**src/rtl/layer_1_pkg.sv**
```systemverilog
// Shared parameters and bus conventions for the layer-1 output path.
// Neuron i occupies bits [i*WORD_WIDTH +: WORD_WIDTH] of the flattened result bus.
package layer_1_pkg;

    localparam int NEURON_COUNT    = 20;
    localparam int OUTPUT_BUT_SIZE = 16;
    localparam int WORD_WIDTH      = 2 * OUTPUT_BUT_SIZE;
    localparam int INDEX_WIDTH     = 5;
    localparam int BUS_WIDTH       = NEURON_COUNT * WORD_WIDTH;

    localparam logic [0:0] ST_IDLE   = 1'b0;
    localparam logic [0:0] ST_STREAM = 1'b1;

    function automatic logic [WORD_WIDTH-1:0] bus_word(
        input logic [BUS_WIDTH-1:0] bus,
        input int                   idx
    );
        return bus[idx*WORD_WIDTH +: WORD_WIDTH];
    endfunction

endpackage

```
**src/rtl/layer_1_snapshot_bank.sv**
```systemverilog
// DEPTH x WIDTH register bank: all entries load in parallel on one strobe,
// one entry is read back through an indexed mux.
module layer_1_snapshot_bank
    import layer_1_pkg::*;
#(
    parameter int DEPTH = NEURON_COUNT,
    parameter int WIDTH = WORD_WIDTH,
    parameter int IDX_W = INDEX_WIDTH
) (
    input  logic             clk,
    input  logic             reset,
    input  logic             load,
    input  logic [WIDTH-1:0] load_data [DEPTH],
    input  logic [IDX_W-1:0] rd_index,
    output logic [WIDTH-1:0] rd_data
);

    logic [WIDTH-1:0] bank [DEPTH];

    always_ff @(posedge clk or posedge reset) begin
        if (reset) begin
            for (int i = 0; i < DEPTH; i++) begin
                bank[i] <= '0;
            end
        end else if (load) begin
            for (int i = 0; i < DEPTH; i++) begin
                bank[i] <= load_data[i];
            end
        end
    end

    // Out-of-range indices read as zero rather than aliasing another entry.
    always_comb begin
        rd_data = '0;
        if (int'(rd_index) < DEPTH) begin
            rd_data = bank[rd_index];
        end
    end

endmodule

```
**src/rtl/layer_1_output_streamer.sv**
```systemverilog
// Captures a full frame of layer-1 results on a completion edge and streams
// them in index order over a valid/ready handshake.
module layer_1_output_streamer
    import layer_1_pkg::*;
(
    input  logic                   clk,
    input  logic                   reset,
    input  logic                   done_complete,
    input  logic [BUS_WIDTH-1:0]   layer_1_outputs,
    input  logic                   out_ready,
    output logic                   out_valid,
    output logic [WORD_WIDTH-1:0]  out_data,
    output logic [INDEX_WIDTH-1:0] out_index,
    output logic                   out_last,
    output logic                   frame_done,
    output logic                   busy,
    output logic                   overrun
);

    // Handshake: a word moves on every rising edge where out_valid and
    // out_ready are both high; out_valid comes only from registered state and
    // the presented word stays frozen until it is taken.

    localparam logic [INDEX_WIDTH-1:0] LAST_INDEX = INDEX_WIDTH'(NEURON_COUNT - 1);

    logic [0:0]             state;
    logic [INDEX_WIDTH-1:0] index;
    logic                   done_prev;
    logic                   rise;
    logic                   xfer;
    logic                   at_last;
    logic                   last_xfer;
    logic                   load;
    logic [WORD_WIDTH-1:0]  frame_words [NEURON_COUNT];

    always_comb begin
        for (int i = 0; i < NEURON_COUNT; i++) begin
            frame_words[i] = bus_word(layer_1_outputs, i);
        end
    end

    assign rise      = done_complete & ~done_prev;
    assign out_valid = (state == ST_STREAM);
    assign busy      = out_valid;
    assign at_last   = (index == LAST_INDEX);
    assign xfer      = out_valid & out_ready;
    assign last_xfer = xfer & at_last;
    // A new frame is accepted when idle or exactly as the old one drains.
    assign load      = rise & (~out_valid | last_xfer);
    assign out_last  = out_valid & at_last;
    assign out_index = index;

    // Resets high so a level already asserted at reset release is not an edge.
    always_ff @(posedge clk or posedge reset) begin
        if (reset) begin
            done_prev <= 1'b1;
        end else begin
            done_prev <= done_complete;
        end
    end

    always_ff @(posedge clk or posedge reset) begin
        if (reset) begin
            state      <= ST_IDLE;
            index      <= '0;
            frame_done <= 1'b0;
            overrun    <= 1'b0;
        end else begin
            frame_done <= last_xfer;
            if (rise & out_valid & ~last_xfer) begin
                overrun <= 1'b1;
            end
            case (state)
                ST_IDLE: begin
                    if (rise) begin
                        state <= ST_STREAM;
                        index <= '0;
                    end
                end
                ST_STREAM: begin
                    if (xfer) begin
                        if (at_last) begin
                            index <= '0;
                            if (!rise) begin
                                state <= ST_IDLE;
                            end
                        end else begin
                            index <= index + INDEX_WIDTH'(1);
                        end
                    end
                end
                default: state <= ST_IDLE;
            endcase
        end
    end

    layer_1_snapshot_bank #(
        .DEPTH (NEURON_COUNT),
        .WIDTH (WORD_WIDTH),
        .IDX_W (INDEX_WIDTH)
    ) u_bank (
        .clk       (clk),
        .reset     (reset),
        .load      (load),
        .load_data (frame_words),
        .rd_index  (index),
        .rd_data   (out_data)
    );

endmodule

```
**config.mk**
```make
export PLATFORM = asap7
export DESIGN_NAME = layer_1_output_streamer
export DESIGN_NICKNAME = d
export VERILOG_FILES = /design/src/rtl/layer_1_pkg.sv /design/src/rtl/layer_1_snapshot_bank.sv /design/src/rtl/layer_1_output_streamer.sv
export SDC_FILE = /design/constraint.sdc
export NUM_CORES = 1
export LEC_CHECK = 0
export BUFFER_PORTS_ARGS = -buffer_cell BUFx2_ASAP7_75t_R
export CORE_UTILIZATION = 49
export CORNER = TC
export CTS_CLUSTER_SIZE = 40
export DETAILED_ROUTE_END_ITERATION = 6
export PLACE_DENSITY = 0.81
export SETUP_SLACK_MARGIN = 5.0
export SYNTH_ARGS = -nofsm -noshare
export SYNTH_HDL_FRONTEND = slang
export SYNTH_SLANG_ARGS = --single-unit
```
**constraint.sdc**
```tcl
# times in ps, capacitances in fF
create_clock -name clk -period 6380 [get_ports clk]
set_clock_uncertainty 15 [all_clocks]
set_input_delay 1276 -clock clk [delete_from_list [all_inputs] [get_ports clk]]
set_output_delay 1276 -clock clk [all_outputs]
set_load 0.5 [all_outputs]
```
**asap7_excerpts/config.mk**
```make
# Excerpt of asap7/config.mk
# The design's config.mk overrides what is set with ?=.
export DONT_USE_CELLS          = *x1p*_ASAP7* *xp*_ASAP7*
export DONT_USE_CELLS          += SDF* ICG*
export PLACE_DENSITY ?= 0.60
export MIN_ROUTING_LAYER       ?= M2
export MIN_CLK_ROUTING_LAYER   ?= M4
export MAX_ROUTING_LAYER       ?= M7
```
**asap7_excerpts/tech.lef**
```lef
# Excerpt of asap7/lef/asap7_tech_1x_201209.lef
LAYER M1
  TYPE ROUTING ;
  DIRECTION VERTICAL ;
  PITCH 0.036 ;
  WIDTH 0.018 ;
END M1
LAYER M2
  TYPE ROUTING ;
  DIRECTION HORIZONTAL ;
  WIDTH 0.018 ;
  PITCH 0.045 0.036 ;
END M2
LAYER M3
  TYPE ROUTING ;
  DIRECTION VERTICAL ;
  PITCH 0.036 ;
  WIDTH 0.018 ;
END M3
LAYER M4
  TYPE ROUTING ;
  DIRECTION HORIZONTAL ;
  PITCH 0.048 ;
  WIDTH 0.024 ;
END M4
LAYER M5
  TYPE ROUTING ;
  DIRECTION VERTICAL ;
  PITCH 0.048 ;
  WIDTH 0.024 ;
END M5
LAYER M6
  TYPE ROUTING ;
  DIRECTION HORIZONTAL ;
  PITCH 0.064 ;
  WIDTH 0.032 ;
END M6
LAYER M7
  TYPE ROUTING ;
  DIRECTION VERTICAL ;
  PITCH 0.064 ;
  WIDTH 0.032 ;
  TYPE ROUTING ;
  DIRECTION VERTICAL ;
END M7
# Excerpt of asap7/lef/asap7sc7p5t_28_R_1x_220121a.lef
SITE asap7sc7p5t
  CLASS CORE ;
  SIZE 0.054 BY 0.270 ;
END asap7sc7p5t
```
**asap7_excerpts/setRC.tcl**
```tcl
# Excerpt of asap7/setRC.tcl
# Resistance in kohm and capacitance in fF, per um of wire. Final timing uses extracted values instead.
set_layer_rc -layer M2 -resistance 4.62311E-02 -capacitance 1.84542E-01
set_layer_rc -layer M3 -resistance 3.63251E-02 -capacitance 1.53955E-01
set_layer_rc -layer M4 -resistance 2.03083E-02 -capacitance 1.89434E-01
set_layer_rc -layer M5 -resistance 1.93005E-02 -capacitance 1.71593E-01
set_layer_rc -layer M6 -resistance 1.18619E-02 -capacitance 1.76146E-01
set_layer_rc -layer M7 -resistance 1.25311E-02 -capacitance 1.47030E-01
set_wire_rc -signal -resistance 3.23151E-02 -capacitance 1.73323E-01
set_wire_rc -clock -resistance 5.13971E-02 -capacitance 1.44549E-01
```
**asap7_excerpts/cells.lib**
```liberty
/* Excerpt of the cell library that the flow read, with its values unchanged. It holds, for a
   selection of cell families, the type with the most total area after synthesis (run 1). Some cells
   of the worst setup path after layout (run 1) are included. Some of that path's arcs have their
   delay table, with only the index points near the path's slews and loads. Of an arc's conditions,
   only those that set its delay on the path are kept. Units and nominal conditions, the same in
   each file, are given once. Other cells, attributes and tables are omitted. */
/* asap7/lib/NLDM/asap7sc7p5t_AO_RVT_TT_nldm_211120.lib.gz */
library (asap7sc7p5t_AO_RVT_TT_nldm_211120) {
  delay_model : table_lookup;
  capacitive_load_unit (1,ff);
  leakage_power_unit : "1pW";
  time_unit : "1ps";
  voltage_unit : "1V";
  input_threshold_pct_fall : 50;
  input_threshold_pct_rise : 50;
  nom_temperature : 25;
  nom_voltage : 0.7;
  output_threshold_pct_fall : 50;
  output_threshold_pct_rise : 50;
  slew_lower_threshold_pct_fall : 10;
  slew_lower_threshold_pct_rise : 10;
  slew_upper_threshold_pct_fall : 90;
  slew_upper_threshold_pct_rise : 90;
  operating_conditions (PVT_0P7V_25C) {
    process : 1;
    temperature : 25;
    voltage : 0.7;
  }
  lu_table_template (delay_template_7x7_x1) {
    variable_1 : input_net_transition;
    variable_2 : total_output_net_capacitance;
  }
  cell (AO21x1_ASAP7_75t_R) {
    area : 0.08748;
    leakage_power () {
      value : 121.333;
    }
    pin (Y) {
      direction : output;
      function : "(A1 * A2) + (B)";
      max_capacitance : 46.08;
    }
    pin (A1) {
      direction : input;
      capacitance : 0.556025;
    }
    pin (A2) {
      direction : input;
      capacitance : 0.57002;
    }
    pin (B) {
      direction : input;
      capacitance : 0.570737;
    }
  }
  cell (AO221x1_ASAP7_75t_R) {
    area : 0.1458;
    pin (Y) {
      direction : output;
      function : "(A1 * A2) + (B1 * B2) + (C)";
      max_capacitance : 46.08;
      timing () {
        related_pin : "A2";
        timing_sense : positive_unate;
        timing_type : combinational;
        when : "(A1 * B1 * !B2 * !C)";
        cell_fall (delay_template_7x7_x1) {
          index_1 ("40, 80");
          index_2 ("1.44, 2.88, 5.76");
          values ( \
            "40.4554, 46.4079, 56.742", \
            "46.3394, 52.4755, 62.9746" \
          );
        }
      }
    }
    pin (A1) {
      direction : input;
      capacitance : 0.47191;
    }
    pin (A2) {
      direction : input;
      capacitance : 0.437606;
    }
    pin (B1) {
      direction : input;
      capacitance : 0.517836;
    }
    pin (B2) {
      direction : input;
      capacitance : 0.484954;
    }
    pin (C) {
      direction : input;
      capacitance : 0.481658;
    }
  }
}
/* asap7/lib/NLDM/asap7sc7p5t_INVBUF_RVT_TT_nldm_220122.lib.gz */
library (asap7sc7p5t_INVBUF_RVT_TT_nldm_211120) {
  lu_table_template (delay_template_7x7_x1) {
    variable_1 : input_net_transition;
    variable_2 : total_output_net_capacitance;
  }
  cell (BUFx12f_ASAP7_75t_R) {
    area : 0.26244;
    leakage_power () {
      value : 818.545;
    }
    pin (Y) {
      direction : output;
      function : "A";
      max_capacitance : 368.64;
    }
    pin (A) {
      direction : input;
      capacitance : 2.34288;
    }
  }
  cell (BUFx6f_ASAP7_75t_R) {
    area : 0.1458;
    pin (Y) {
      direction : output;
      function : "A";
      max_capacitance : 184.32;
      timing () {
        related_pin : "A";
        timing_sense : positive_unate;
        timing_type : combinational;
        cell_fall (delay_template_7x7_x1) {
          index_1 ("80, 160");
          index_2 ("2.88, 5.76, 11.52");
          values ( \
            "35.5785, 38.1133, 42.1747", \
            "46.8189, 49.6562, 54.0969" \
          );
        }
      }
    }
    pin (A) {
      direction : input;
      capacitance : 1.20287;
    }
  }
  cell (INVx4_ASAP7_75t_R) {
    area : 0.08748;
    pin (Y) {
      direction : output;
      function : "!A";
      max_capacitance : 184.32;
      timing () {
        related_pin : "A";
        timing_sense : negative_unate;
        timing_type : combinational;
        cell_fall (delay_template_7x7_x1) {
          index_1 ("40, 80");
          index_2 ("23.04, 46.08");
          values ( \
            "34.9901, 53.5655", \
            "46.9008, 68.0923" \
          );
        }
      }
    }
    pin (A) {
      direction : input;
      capacitance : 2.33645;
    }
  }
}
/* asap7/lib/NLDM/asap7sc7p5t_OA_RVT_TT_nldm_211120.lib.gz */
library (asap7sc7p5t_OA_RVT_TT_nldm_211120) {
  lu_table_template (delay_template_7x7_x1) {
    variable_1 : input_net_transition;
    variable_2 : total_output_net_capacitance;
  }
  cell (OA211x2_ASAP7_75t_R) {
    area : 0.11664;
    pin (Y) {
      direction : output;
      function : "(A1 * B * C) + (A2 * B * C)";
      max_capacitance : 92.16;
      timing () {
        related_pin : "C";
        timing_sense : positive_unate;
        timing_type : combinational;
        when : "(A1 * A2 * B)";
        cell_fall (delay_template_7x7_x1) {
          index_1 ("80, 160");
          index_2 ("1.44, 2.88");
          values ( \
            "64.0913, 68.2256", \
            "86.499, 91.0953" \
          );
        }
      }
    }
    pin (A1) {
      direction : input;
      capacitance : 0.488092;
    }
    pin (A2) {
      direction : input;
      capacitance : 0.516908;
    }
    pin (B) {
      direction : input;
      capacitance : 0.393812;
    }
    pin (C) {
      direction : input;
      capacitance : 0.404454;
    }
  }
  cell (OA21x2_ASAP7_75t_R) {
    area : 0.10206;
    leakage_power () {
      value : 177.822;
    }
    pin (Y) {
      direction : output;
      function : "(A1 * B) + (A2 * B)";
      max_capacitance : 92.16;
    }
    pin (A1) {
      direction : input;
      capacitance : 0.554684;
    }
    pin (A2) {
      direction : input;
      capacitance : 0.584891;
    }
    pin (B) {
      direction : input;
      capacitance : 0.572654;
    }
  }
}
/* asap7/lib/NLDM/asap7sc7p5t_SEQ_RVT_TT_nldm_220123.lib */
library (asap7sc7p5t_SEQ_RVT_TT_nldm_220123) {
  lu_table_template (delay_template_7x7) {
    variable_1 : input_net_transition;
    variable_2 : total_output_net_capacitance;
  }
  cell (DFFASRHQNx1_ASAP7_75t_R) {
    area : 0.37908;
    leakage_power () {
      value : 288.555;
    }
    pin (QN) {
      direction : output;
      function : "IQN";
      max_capacitance : 46.08;
      timing () {
        related_pin : "CLK";
        timing_sense : non_unate;
        timing_type : rising_edge;
        cell_rise (delay_template_7x7) {
          index_1 ("10, 20, 40");
          index_2 ("2.88, 5.76, 11.52");
          values ( \
            "66.7304, 80.8384, 105.117", \
            "70.0939, 84.197, 108.496", \
            "75.668, 89.7751, 114.05" \
          );
        }
      }
    }
    pin (CLK) {
      direction : input;
      capacitance : 0.462899;
    }
    pin (D) {
      direction : input;
      capacitance : 0.561679;
    }
    pin (RESETN) {
      direction : input;
      capacitance : 0.73979;
    }
    pin (SETN) {
      direction : input;
      capacitance : 1.07945;
    }
    ff (IQN,IQNN) {
      clear : "!SETN";
      clocked_on : "CLK";
      next_state : "!D";
      preset : "!RESETN";
    }
  }
}
/* asap7/lib/NLDM/asap7sc7p5t_SIMPLE_RVT_TT_nldm_211120.lib.gz */
library (asap7sc7p5t_SIMPLE_RVT_TT_nldm_211120) {
  cell (NAND2x1_ASAP7_75t_R) {
    area : 0.08748;
    leakage_power () {
      value : 91.2355;
    }
    pin (Y) {
      direction : output;
      function : "(!A) + (!B)";
      max_capacitance : 46.08;
    }
    pin (A) {
      direction : input;
      capacitance : 0.990183;
    }
    pin (B) {
      direction : input;
      capacitance : 0.990331;
    }
  }
}
```
# After elaboration in Yosys (flattened, before gate mapping)
# Index checks and enable logic that the tools add are counted.
# W data, S select, Z words.
[totals]
ff_bits = 649
latchBits = 0
mem_bits_rw = 0
rom_bits = 0
in_bits = 644
output_inout_bits = 42
elab_cells = 56
memories = 0
[classes]
n_addsub = 1
multipliers = 0
n_div = 0
n_lt_le_gt_ge = 2
eq_ne = 3
shift = 0
muxes = 12
n_bitwise = 12
n_reduce_logical = 1
[ops]
columns = ["op", "n"]
rows = [
  ["$bmux W32 S5", 1],
  ["$mux W32", 3],
  ["$mux W5", 3],
  ["$pmux W5 S2", 1],
  ["$and A1 B1 Y1", 7],
  ["$ge A6 B6 Y1 const B", 1],
  ["$not A5 Y6", 1],
  ["$add A5 B1 Y5 const B", 1],
  ["$eq A5 B5 Y1 const B", 1],
  ["$lt A5 B5 Y1 const B", 1],
  ["$mux W1", 3],
  ["$not A1 Y1", 3],
  ["$ne A2 B1 Y1 const B", 1],
  ["$ne A2 B2 Y1 const B", 1],
  ["$pmux W1 S2", 1],
  ["$reduce_and A2 Y1", 1],
  ["$or A1 B1 Y1", 1],
]

# Depth between registers and ports, before layout
# Gate-level depths: netlist (run 1).
[logic_depth]
ltp_word = 6
ltp_mapped = 9
mapped_depth_nobuf = 5

# By module
# From an unflattened synthesis (run 1), not the netlist that was laid out.
[hier_totals]
cells_unflattened = 3306
hier_area_um2 = 489.480
[by_module_without_submodules]
columns = ["module", "instances", "cells_per_inst", "area_each_um2", "seq_area_each_um2"]
rows = [
  ["layer_1_snapshot_bank", 1, 3252, 482.248, 242.611],
  ["layer_1_output_streamer", 1, 54, 7.232, 3.412],
]

# Worst setup path after synthesis (run 1)
# No wires, ideal clock.
[synth_path]
kind = "flip-flop to output port"
from = "register index[1] (netlist: out_index[1])"
to = "output out_data[0]"
arrival_ps = 274.7
required_time_ps = 5089.0
path_slack_ps = 4814.3
stages_incl_launch_ff = 9
path_buffers = 3
cell_sequence = "DFFASRHQNx1 -> BUFx2 -> INVx1 -> BUFx2 -> BUFx2 -> OAI21x1 -> AO21x1 -> AO21x1 -> AO221x1"
[synth_via]
elab_chain_cells = 5
elab_cells_between_ends = 6
classes_between = "order compare (1); mux (4); bitwise (1)"
[synth_lines]
columns = ["item", "line", "text"]
rows = [
  ["from (decl)", "layer_1_output_streamer.sv:27", "logic [INDEX_WIDTH-1:0] index;"],
  ["from (signal assigned)", "layer_1_output_streamer.sv:88", "index <= index + INDEX_WIDTH'(1);"],
  ["$not A5 Y6 (implied by the code)", "layer_1_snapshot_bank.sv:36", "rd_data = bank[rd_index];"],
  ["$bmux W32 S5", "layer_1_snapshot_bank.sv:36", ""],
  ["$mux W32 (implied by the code) (2 in series)", "layer_1_snapshot_bank.sv:36", ""],
  ["$mux W32 *", "layer_1_snapshot_bank.sv:35", "if (int'(rd_index) < DEPTH) begin"],
  ["to (decl)", "layer_1_output_streamer.sv:12", "output logic [WORD_WIDTH-1:0] out_data,"],
]
# Mark *: on every way between the ends. The rest lies on a longest branch, timed or not. The select of a mux whose other input is x is not followed.

# Worst setup path after layout (run 1)
[layout_path]
from = "register index[0] (netlist: out_index[0])"
to = "output out_data[8]"
# Same word-level chain as after synthesis.

# The excerpt's cells in the synthesized netlist (run 1)
[synth_cell_usage]
columns = ["cell_type", "n", "area_um2"]
rows = [
  ["DFFASRHQNx1", 649, 246.023],
  ["OA21x2", 674, 68.788],
  ["NAND2x1", 771, 67.447],
  ["AO21x1", 225, 19.683],
  ["OA211x2", 128, 14.930],
  ["BUFx12f", 56, 14.697],
  ["AO221x1", 32, 4.666],
  ["BUFx6f", 7, 1.021],
  ["other types (20)", 690, 60.332],
  ["all cells", 3232, 497.586],
]

# Worst setup path after layout (run 1), arc by arc
# With extracted wires. A load is pins plus wire; the timer also models wire resistance, so a delay can differ from the table's value at that load.
[layout_path_start]
kind = "flip-flop to output port"
launch_clk_at_ps = 100.5
[layout_path_arcs]
columns = ["cell_type", "arc", "edge_in_out", "input_wire_delay_ps", "input_transition_ps", "fanout", "output_load_fF", "arc_delay_ps", "t_out_ps"]
rows = [
  ["DFFASRHQNx1", "CLK -> QN", "rise -> rise", 0.0, 16.7, 2, 3.69, 72.8, 173.3],
  ["INVx4", "A -> Y", "rise -> fall", 0.3, 47.3, 58, 42.19, 36.9, 210.5],
  ["BUFx6f", "A -> Y", "fall -> fall", 3.5, 94.3, 12, 10.29, 42.2, 256.2],
  ["BUFx24", "A -> Y", "fall -> fall", 1.5, 22.0, 75, 60.89, 31.6, 289.4],
  ["BUFx24", "A -> Y", "fall -> fall", 38.0, 124.1, 84, 63.19, 59.1, 386.5],
  ["OA211x2", "C -> Y", "fall -> fall", 49.7, 158.9, 1, 2.22, 88.5, 524.7],
  ["AO21x1", "B -> Y", "fall -> fall", 0.6, 23.4, 1, 2.22, 31.0, 556.3],
  ["AO21x1", "A2 -> Y", "fall -> fall", 0.6, 22.2, 1, 4.56, 36.6, 593.5],
  ["AO221x1", "A2 -> Y", "fall -> fall", 2.7, 41.5, 1, 1.70, 41.6, 637.8],
  ["BUFx2", "A -> Y", "fall -> fall", 0.4, 22.4, 1, 0.95, 23.6, 661.8],
]
[layout_path_end]
arrival_ps = 661.9
required_time_ps = 5089.0
path_slack_ps = 4427.1

==> impl_summary.md, run 1 <==
Worst setup path
The data arrival time of the worst path is 662 ps. At the worst endpoint, the required time is 5089 ps. The startpoint class of the critical path is a register. Along the worst path, the maximum fanout reaches 84. The flop-to-flop setup slack is 5474 ps.

The path type of the worst setup path is reg -> out. The kind of end point of the critical path is an output port.

Timing
Setup violations remaining at the end of the flow were counted as 0. Setup repair after global routing left no endpoint under its margin. At the pin with the least slew margin, the transition time is 345 ps. The worst path needs 1953 ps of the cycle, external delays included.

Derived from the worst setup path, the maximum achievable clock frequency is 512 MHz. The final max-slew violation count is 144. The tightest slew margin relative to the limit is -7.88%. The final number of hold-violating endpoints is 0. The worst hold margin is 44.3 ps. The worst path uses 30.6% of the clock period. The total negative slack is 0 ps.

Job
Across the run, the number of max-cap violations was 0.

Detailed routing
The final route contains 36567 vias. The detailed-route wire length per cell is 3.08 um. The first TritonRoute pass finished after 4 iterations. In the routed design, unresolved DRC markers number 0. The final wirelength is 14500 um. Detailed routing placed a total of 6690 um of wire on M3. Dividing the detail-routed via count by the number of cells gives 7.79. The initial DRC count is 1377.

The count of antenna-violating nets left after detailed routing is 0. The M2 routed wirelength after detailed routing is 4480 um. The wire length on M4 is 2690 um.

GRT
The first global-routing pass estimated 20400 um of wire. The total track usage is 14.6%. The number of global-route vias before repair is 31590. The pin count of the biggest net entering global routing is 229. The total overflow left after global routing is 0.

Yosys
The flop and latch count out of synthesis is 649. The number of different library cells used by synthesis comes to 28. The simple-gate share of the synthesized area is 17.3%.

The dominant combinational cell family by area after synthesis is compound AO/OA/AOI/OAI gates. The adder-cell share of the synthesized area is 0%. The number of instances in the synthesized netlist is 3232. For this run, the number of Yosys warnings is 1. After Yosys synthesis, XOR and XNOR cells account for 0.0645% of the synthesized area.

The synthesized netlist devotes 25.6% of its cell area to compound gates. Each instance of the synthesized netlist takes up on average 0.154 um2. Sequential elements use 49.4% of the synthesized area. The area of the mapped netlist is 498 um2.

Clock network
The H-tree depth is 2. The root cell of the clock tree is BUFx8_ASAP7_75t_R. The clock tree from TritonCTS is done. In this run the deepest clock path goes through 3 buffers.

The number of buffers inserted to repair setup after CTS is 0. The clock drives 649 sinks. The number of gates given a new drive strength after cts is 0. The clock latency of the later-clocked register in the worst-skew pair is 101 ps. The number of hold buffers added after CTS was 0.

Clock-pin slew was measured on the worst setup and hold paths at 17 ps. The number of clock buffers added by TritonCTS is 38.

Floorplan
The floorplan core area is 1000 um2. Once the floorplan was initialized, standard cells occupied 49.5% of the core. The floorplan has 117 rows. 686 I/O pins were placed. From left edge to right edge, the die measures 33.9 um. The die is 33.9 um tall. The area enclosed by the die boundary is 1150 um2.

Run status
The flow ran to the end, but the final reports show violations. The final reports fail on slew limit.

Layout
Across the whole layout, storage elements account for 246 um2. The final layout contains 5020 nets. Summing all multi-input logic gate instances after layout gives 214 um2. Leaving out fill and tap cells, the most frequent cell in the layout is NAND2x1_ASAP7_75t_R. Once layout is complete, the cells apart from fillers number 4696. The final non-filler cell area is 575 um2. In the layout the commonest cells are NAND2x1_ASAP7_75t_R, BUFx2_ASAP7_75t_R, OA21x2_ASAP7_75t_R, DFFASRHQNx1_ASAP7_75t_R, TIEHIx1_ASAP7_75t_R.

From synthesis to final layout, the design area changed by 15.5%. The filler cells instantiated in the layout total 4963. The post-route netlist has 41.5% of its cells at a drive strength greater than 1. 0 antenna diodes ended up in the layout.

Place
The number of placed instances, taps included, is 4623. Summed over all nets, the half-perimeter wirelength after detailed placement is 10700 um. The total placed instance area is 557 um2. The congestion estimate from routability-driven global placement came to 0.613. During placement, the flow inserted port buffers numbering 685.

Pwr
Power spread over the standard cell area amounts to 1190 nW/um2. The static leakage is 396 nW. The worst IR drop on VDD is 0.604 mV. The sum of internal, switching and leakage power is 0.000685 W.

Hold path
The type of the worst min-delay path is reg -> reg.
[final cells by class]
class                      count  area share (%)
clock buffer                  57            2.51
tie                          649            4.94
sequential                   649            42.8
tap                          293            1.49
timing repair buffer         719            9.74
multi-input combinational   2180            37.2
clock inverter                10           0.226
inverter                     139            1.09
[path summary, 6_finish.rpt]
| path | from | end | depth (start not counted) |
|---|---|---|---|
| max | out_index[0]$_DFFE_PP0P_ | out_data[8] | 9 |
| min | overrun$_DFFE_PP0P_ | overrun$_DFFE_PP0P_ | 1 |
| max reg2reg | out_index[1]$_DFFE_PP0P_ | u_bank.bank[42]$_DFFE_PP0P_ | 10 |
| min reg2reg | overrun$_DFFE_PP0P_ | overrun$_DFFE_PP0P_ | 1 |
| max in group asynchronous | reset | u_bank.bank[9]$_DFFE_PP0P_ | 6 |
| min in group asynchronous | reset | u_bank.bank[205]$_DFFE_PP0P_ | 2 |
[cell usage after synthesis]
| cell | n | area (um2) |
|---|---|---|
| AO221x1_ASAP7_75t_R | 32 | 4.67 |
| NAND2x1_ASAP7_75t_R | 771 | 67.4 |
| OR4x1_ASAP7_75t_R | 1 | 0.102 |
| AO21x1_ASAP7_75t_R | 225 | 19.7 |
| AOI211x1_ASAP7_75t_R | 32 | 5.60 |
| OR2x2_ASAP7_75t_R | 66 | 5.77 |
| INVx1_ASAP7_75t_R | 138 | 6.04 |
| INVx3_ASAP7_75t_R | 1 | 0.0729 |
| AND3x1_ASAP7_75t_R | 6 | 0.525 |
| NOR2x1_ASAP7_75t_R | 5 | 0.437 |
| BUFx6f_ASAP7_75t_R | 7 | 1.02 |
| XNOR2x2_ASAP7_75t_R | 2 | 0.321 |
| OA21x2_ASAP7_75t_R | 674 | 68.8 |
| AO222x2_ASAP7_75t_R | 32 | 5.60 |
| TIEHIx1_ASAP7_75t_R | 1 | 0.0437 |
| AND2x2_ASAP7_75t_R | 134 | 11.7 |
| DFFASRHQNx1_ASAP7_75t_R | 649 | 246 |
| BUFx4f_ASAP7_75t_R | 2 | 0.233 |
| OR5x1_ASAP7_75t_R | 1 | 0.117 |
| OR3x1_ASAP7_75t_R | 1 | 0.0875 |
| AO21x2_ASAP7_75t_R | 1 | 0.102 |
| AOI21x1_ASAP7_75t_R | 2 | 0.233 |
| BUFx12f_ASAP7_75t_R | 56 | 14.7 |
| OA211x2_ASAP7_75t_R | 128 | 14.9 |
| BUFx3_ASAP7_75t_R | 75 | 6.56 |
| OAI21x1_ASAP7_75t_R | 66 | 7.70 |
| BUFx2_ASAP7_75t_R | 123 | 8.97 |
| AND4x1_ASAP7_75t_R | 1 | 0.102 |
[metal layers]
metal  vias to the layer above  global-route usage [%]  share of wire, %
M1                       12483                       -                 -
M7                           -                       0                 0
M5                           8                    3.68               4.2
M2                       20169                    33.4                31
M3                        3396                    27.8                46
M6                           0                       0             0.041
M4                         511                    7.75                19
[worst max-delay path, cell delays in order (launching register included)]
cell	delay, ps
DFFASRHQNx1_ASAP7_75t_R	73
INVx4_ASAP7_75t_R	37
BUFx6f_ASAP7_75t_R	42
BUFx24_ASAP7_75t_R	32
BUFx24_ASAP7_75t_R	59
OA211x2_ASAP7_75t_R	89
AO21x1_ASAP7_75t_R	31
AO21x1_ASAP7_75t_R	37
AO221x1_ASAP7_75t_R	42
BUFx2_ASAP7_75t_R	24
[report_power, final]
group          leakage, nW  switching [W]  internal (W)
Sequential             125      0.0000485      0.000216
Clock                 23.6      0.0000443     0.0000481
Combinational          247       0.000149      0.000179
Total                  396       0.000242      0.000443
[logic make-up after synthesis]
logic type | count (synthesis)
AOI/OAI and AO/OA | 1192
xor gates and xnor gates | 2
other | 1
DFF | 649
buffers and inverters | 402
and+or+nand+nor | 986
[registers in the layout, summed over array words and instances (netlist names)]
name	count
overrun	1
done_prev	1
out_index	5
u_bank.bank	640
frame_done	1
busy	1
[stage by stage]
stage | utilization (%) | worst slack, ps
floorplan | - | 2631
global placement | 55.4 | 4469
detailed placement | 55.4 | 4464
CTS | 57.0 | 4463
global route | 57.2 | 4425
finish | 57.2 | 4427
(Power assumes the default switching activity.)
==> inputs of run 2 (changes only) <==
==> constraint.sdc (replaced) <==
# times in ps, capacitances in fF
create_clock -name clk -period 1870 [get_ports clk]
set_clock_uncertainty 15 [all_clocks]
set_input_delay 374 -clock clk [delete_from_list [all_inputs] [get_ports clk]]
set_output_delay 374 -clock clk [all_outputs]
set_load 0.5 [all_outputs]
==> run 2 against run 1 <==
Against the previous run: the run still ends with slew limit unresolved; flip-flop and latch count is the same; final area grew 0.12%; first-iteration DRC count shrank 17%; total power grew to 3.4 times the previous value; sequential share of layout area shrank 0.051 points; utilization grew 0.068 points; combinational power grew to 3.4 times the previous value; final cell count is essentially flat; clock power grew to 3.5 times the previous value; non-clock buffer count shrank 3; worst setup slack lost 3600 ps; clock-buffer cell count grew 2; largest cell class unchanged; highest routed layer unchanged.
==> impl_summary.md, run 2 (synthesized netlist as in run 1, its figures left out) <==
Pwr
The static leakage is 398 nW (+0.59%). The share of total power in the clock network is 13.6% (about the same). The logic gate share of total power is 47.8% (about the same). The fraction of power consumed by sequential logic is 38.6% (about the same). The switching component of the power came to 0.000836 W (+250%). The cell-internal power is 0.00152 W (+240%).

The worst IR drop on VDD came to 1.52 mV (+150%). The power density over the cells came to 4090 nW/um2 (+240%). The switching power as a share of total power is 35.5% (+0.21 points).

Worst setup path
The startpoint class of the critical path is a register. The maximum fanout encountered on the critical timing path is 65 (-23%). The flop-to-flop setup slack came to 946 ps (-4528 ps).

Traced cell by cell, the critical path runs through INVx4 > BUFx6f > BUFx24 > AO21x1 > AO222x2 > AOI211x1 > AO221x1 > BUFx2. On the critical path the largest part of the delay comes from buffers and inverters. The required time of the critical path is 1481 ps (-3608 ps). The highest cell delay on the worst timing path is 141 ps (+52 ps). The kind of end point of the critical path is an output port. The cell with the biggest individual delay on the critical path is DFFASRHQNx1_ASAP7_75t_R.

The buffering stage count on the worst path with inverters included is 4 (-1). The data arrival time of the worst path came to 690 ps (+28 ps). The setup path with the least slack is of type reg -> out.

Layout
The count of filler cells inserted in the layout is 5108 (+2.9%). The final instance count without filler cells is 4693 (-0.064%). The area added between synthesis and finish is 15.7%. The share of cells above drive strength 1 is 41.5% (about the same). The top cell types in the final layout, fill and taps aside, are NAND2x1_ASAP7_75t_R, BUFx2_ASAP7_75t_R, OA21x2_ASAP7_75t_R, DFFASRHQNx1_ASAP7_75t_R, TIEHIx1_ASAP7_75t_R. The most frequent standard cell in the layout excluding fill and tap cells is NAND2x1_ASAP7_75t_R. The number of nets in the layout came to 5016 (-0.080%). Counting flops per register, the top entry is u_bank.bank.

The flip-flop count of the largest register after layout is 640 (unchanged). The final antenna diode count is 0 (unchanged).

Detailed routing
The count of vias placed by the detailed router is 36848 (+0.77%). The mean number of vias per cell is 7.85 (+0.83%). The M2 routed wirelength after detailed routing is 4580 um (+2.3%).

The final wirelength came to 14900 um (+3.2%). The initial DRC count is 1146 (-17%). The count of antenna-violating nets left after detailed routing came to 0 (unchanged). The detailed-route wire length per cell is 3.18 um (+3.2%).

The routed length on M3 came to 7110 um (+6.3%). The wire length on M4 is 2510 um (-6.7%). The number of detailed-route iterations in the first pass is 5 (+1).

The post-detailed-route DRC marker count was 0 (unchanged).

Job
The number of violations of the max-capacitance limit was 0 (unchanged).

Floorplan
The number of rows created at floorplan is 117 (unchanged). The initial standard-cell utilization of the core is 49.5% (unchanged). The die outline width is 33.9 um (unchanged). The floorplan core area was 1000 um2 (unchanged).

The overall die height is 33.9 um (unchanged). The number of primary I/O pins is 686 (unchanged). The area enclosed by the die boundary was 1150 um2 (unchanged).

Clock network
The number of gates given a new drive strength after cts is 0 (unchanged). The H-tree depth came to 2 (unchanged). The clock-pin slew reported for the worst setup and hold paths after clock tree synthesis came to 24 ps (+8 ps). The number of buffers inserted to repair setup after CTS is 0 (unchanged). The clock latency of the later-clocked register in the worst-skew pair is 102 ps (about the same). CTS placed an instance of BUFx8_ASAP7_75t_R at the clock tree root. The maximum root-to-sink buffer count is 3 (unchanged). The number of clock buffers inserted by TritonCTS is 37 (-2.6%).

The total clock sinks was 649 (unchanged). The post-cts hold buffer count is 0 (unchanged). The clock tree from TritonCTS is done.

Timing
The final max-slew violation count is 185 (+28%). The tightest slew margin relative to the limit came to -32.4% (-25 points). The actual transition at the worst max-transition pin is 424 ps (+78.6 ps). After layout, the worst path uses 57.7% of the clock period. Setup repair after global routing left no endpoint under its margin.

The final number of hold-violating endpoints came to 0 (unchanged). The number of failing setup endpoints in the final timing report is 0 (unchanged). The fmax is 927 MHz. The total negative slack is 0 ps (unchanged).

The clock period minus worst slack is 1079 ps.

Run status
The checks that failed: slew limit. The run finished, with violations left.

GRT
The total track usage came to 15.1% (+0.50 points). The pin count of the biggest net entering global routing is 203 (-11%). The number of global-route vias before repair is 31878 (+0.91%). The wire length of the first global-routing pass is 20900 um (+2.4%). The leftover overflow at the end of global routing is 0 (unchanged).

Hold path
The type of the worst min-delay path is reg -> reg.

Place
The post-detailed-placement half-perimeter wirelength came to 11100 um (+3.4%). The number of placed cells counting well taps was 4619 (-0.087%). The placer's final routability congestion estimate was 0.607 (-0.85%). The total of buffers placed on input and output ports is 685 (unchanged).
run 2: cell count changes in the layout (fill, tap and decap cells not counted), moves of 2 or more:
| cell | delta |
|---|---|
| BUFx2_ASAP7_75t_R | -2 |
| BUFx3_ASAP7_75t_R | -7 |
| BUFx8_ASAP7_75t_R | +6 |
| INVx3_ASAP7_75t_R | -3 |
| INVx5_ASAP7_75t_R | +2 |
run 2: stage by stage:
stage	setup WS (ps)	hold slack, ps	power [W]	utilization [%]	area, um2
4_1_cts	786	40.6	0.00233	57.0	572
3_3_place_gp	903	41.2	0.00201	55.4	557
2_1_floorplan	248	38.8	0.00180	-	526
6_report	791	39.6	0.00235	57.3	576
5_1_grt	776	42.3	0.00241	57.3	576
3_5_place_dp	900	41.2	0.00201	55.4	557
run 2: worst paths after layout:
path / from / cells past startpoint / endpoint
max: out_index[0]$_DFFE_PP0P_ / 8 / out_data[24]
min: overrun$_DFFE_PP0P_ / 1 / overrun$_DFFE_PP0P_
max reg2reg: out_index[0]$_DFFE_PP0P_ / 9 / u_bank.bank[583]$_DFFE_PP0P_
min reg2reg: overrun$_DFFE_PP0P_ / 1 / overrun$_DFFE_PP0P_
max in group asynchronous: reset / 5 / u_bank.bank[493]$_DFFE_PP0P_
min in group asynchronous: reset / 2 / u_bank.bank[208]$_DFFE_PP0P_
run 2: power by group through the flow:
stage	registers [W]	logic, W	clock network (W)
4_1_cts	0.000907	0.00110	0.000319
3_3_place_gp	0.000914	0.00109	0
3_5_place_dp	0.000915	0.00110	0
5_1_grt	0.000919	0.00117	0.000331
2_1_floorplan	0.000894	0.000907	0
6_report	0.000909	0.00112	0.000319
run 2: area by class of cell:
type	count	area (um2)	area share (%)
tap	293	8.54	1.48
inverter	139	6.30	1.09
timing repair buffer	716	56.5	9.82
tie	649	28.4	4.93
multi-input combinational	2180	214	37.2
clock inverter	8	0.816	0.142
clock buffer	59	15.0	2.61
sequential	649	246	42.7
run 2: routing by layer:
layer	GRT usage [%]	up-vias	part of all wire (%)
M5	4.37	10	4.8
M2	33.7	20533	31
M7	0	-	0
M4	6.95	514	17
M3	29.8	3315	48
M1	-	12476	-
M6	0	0	0.11
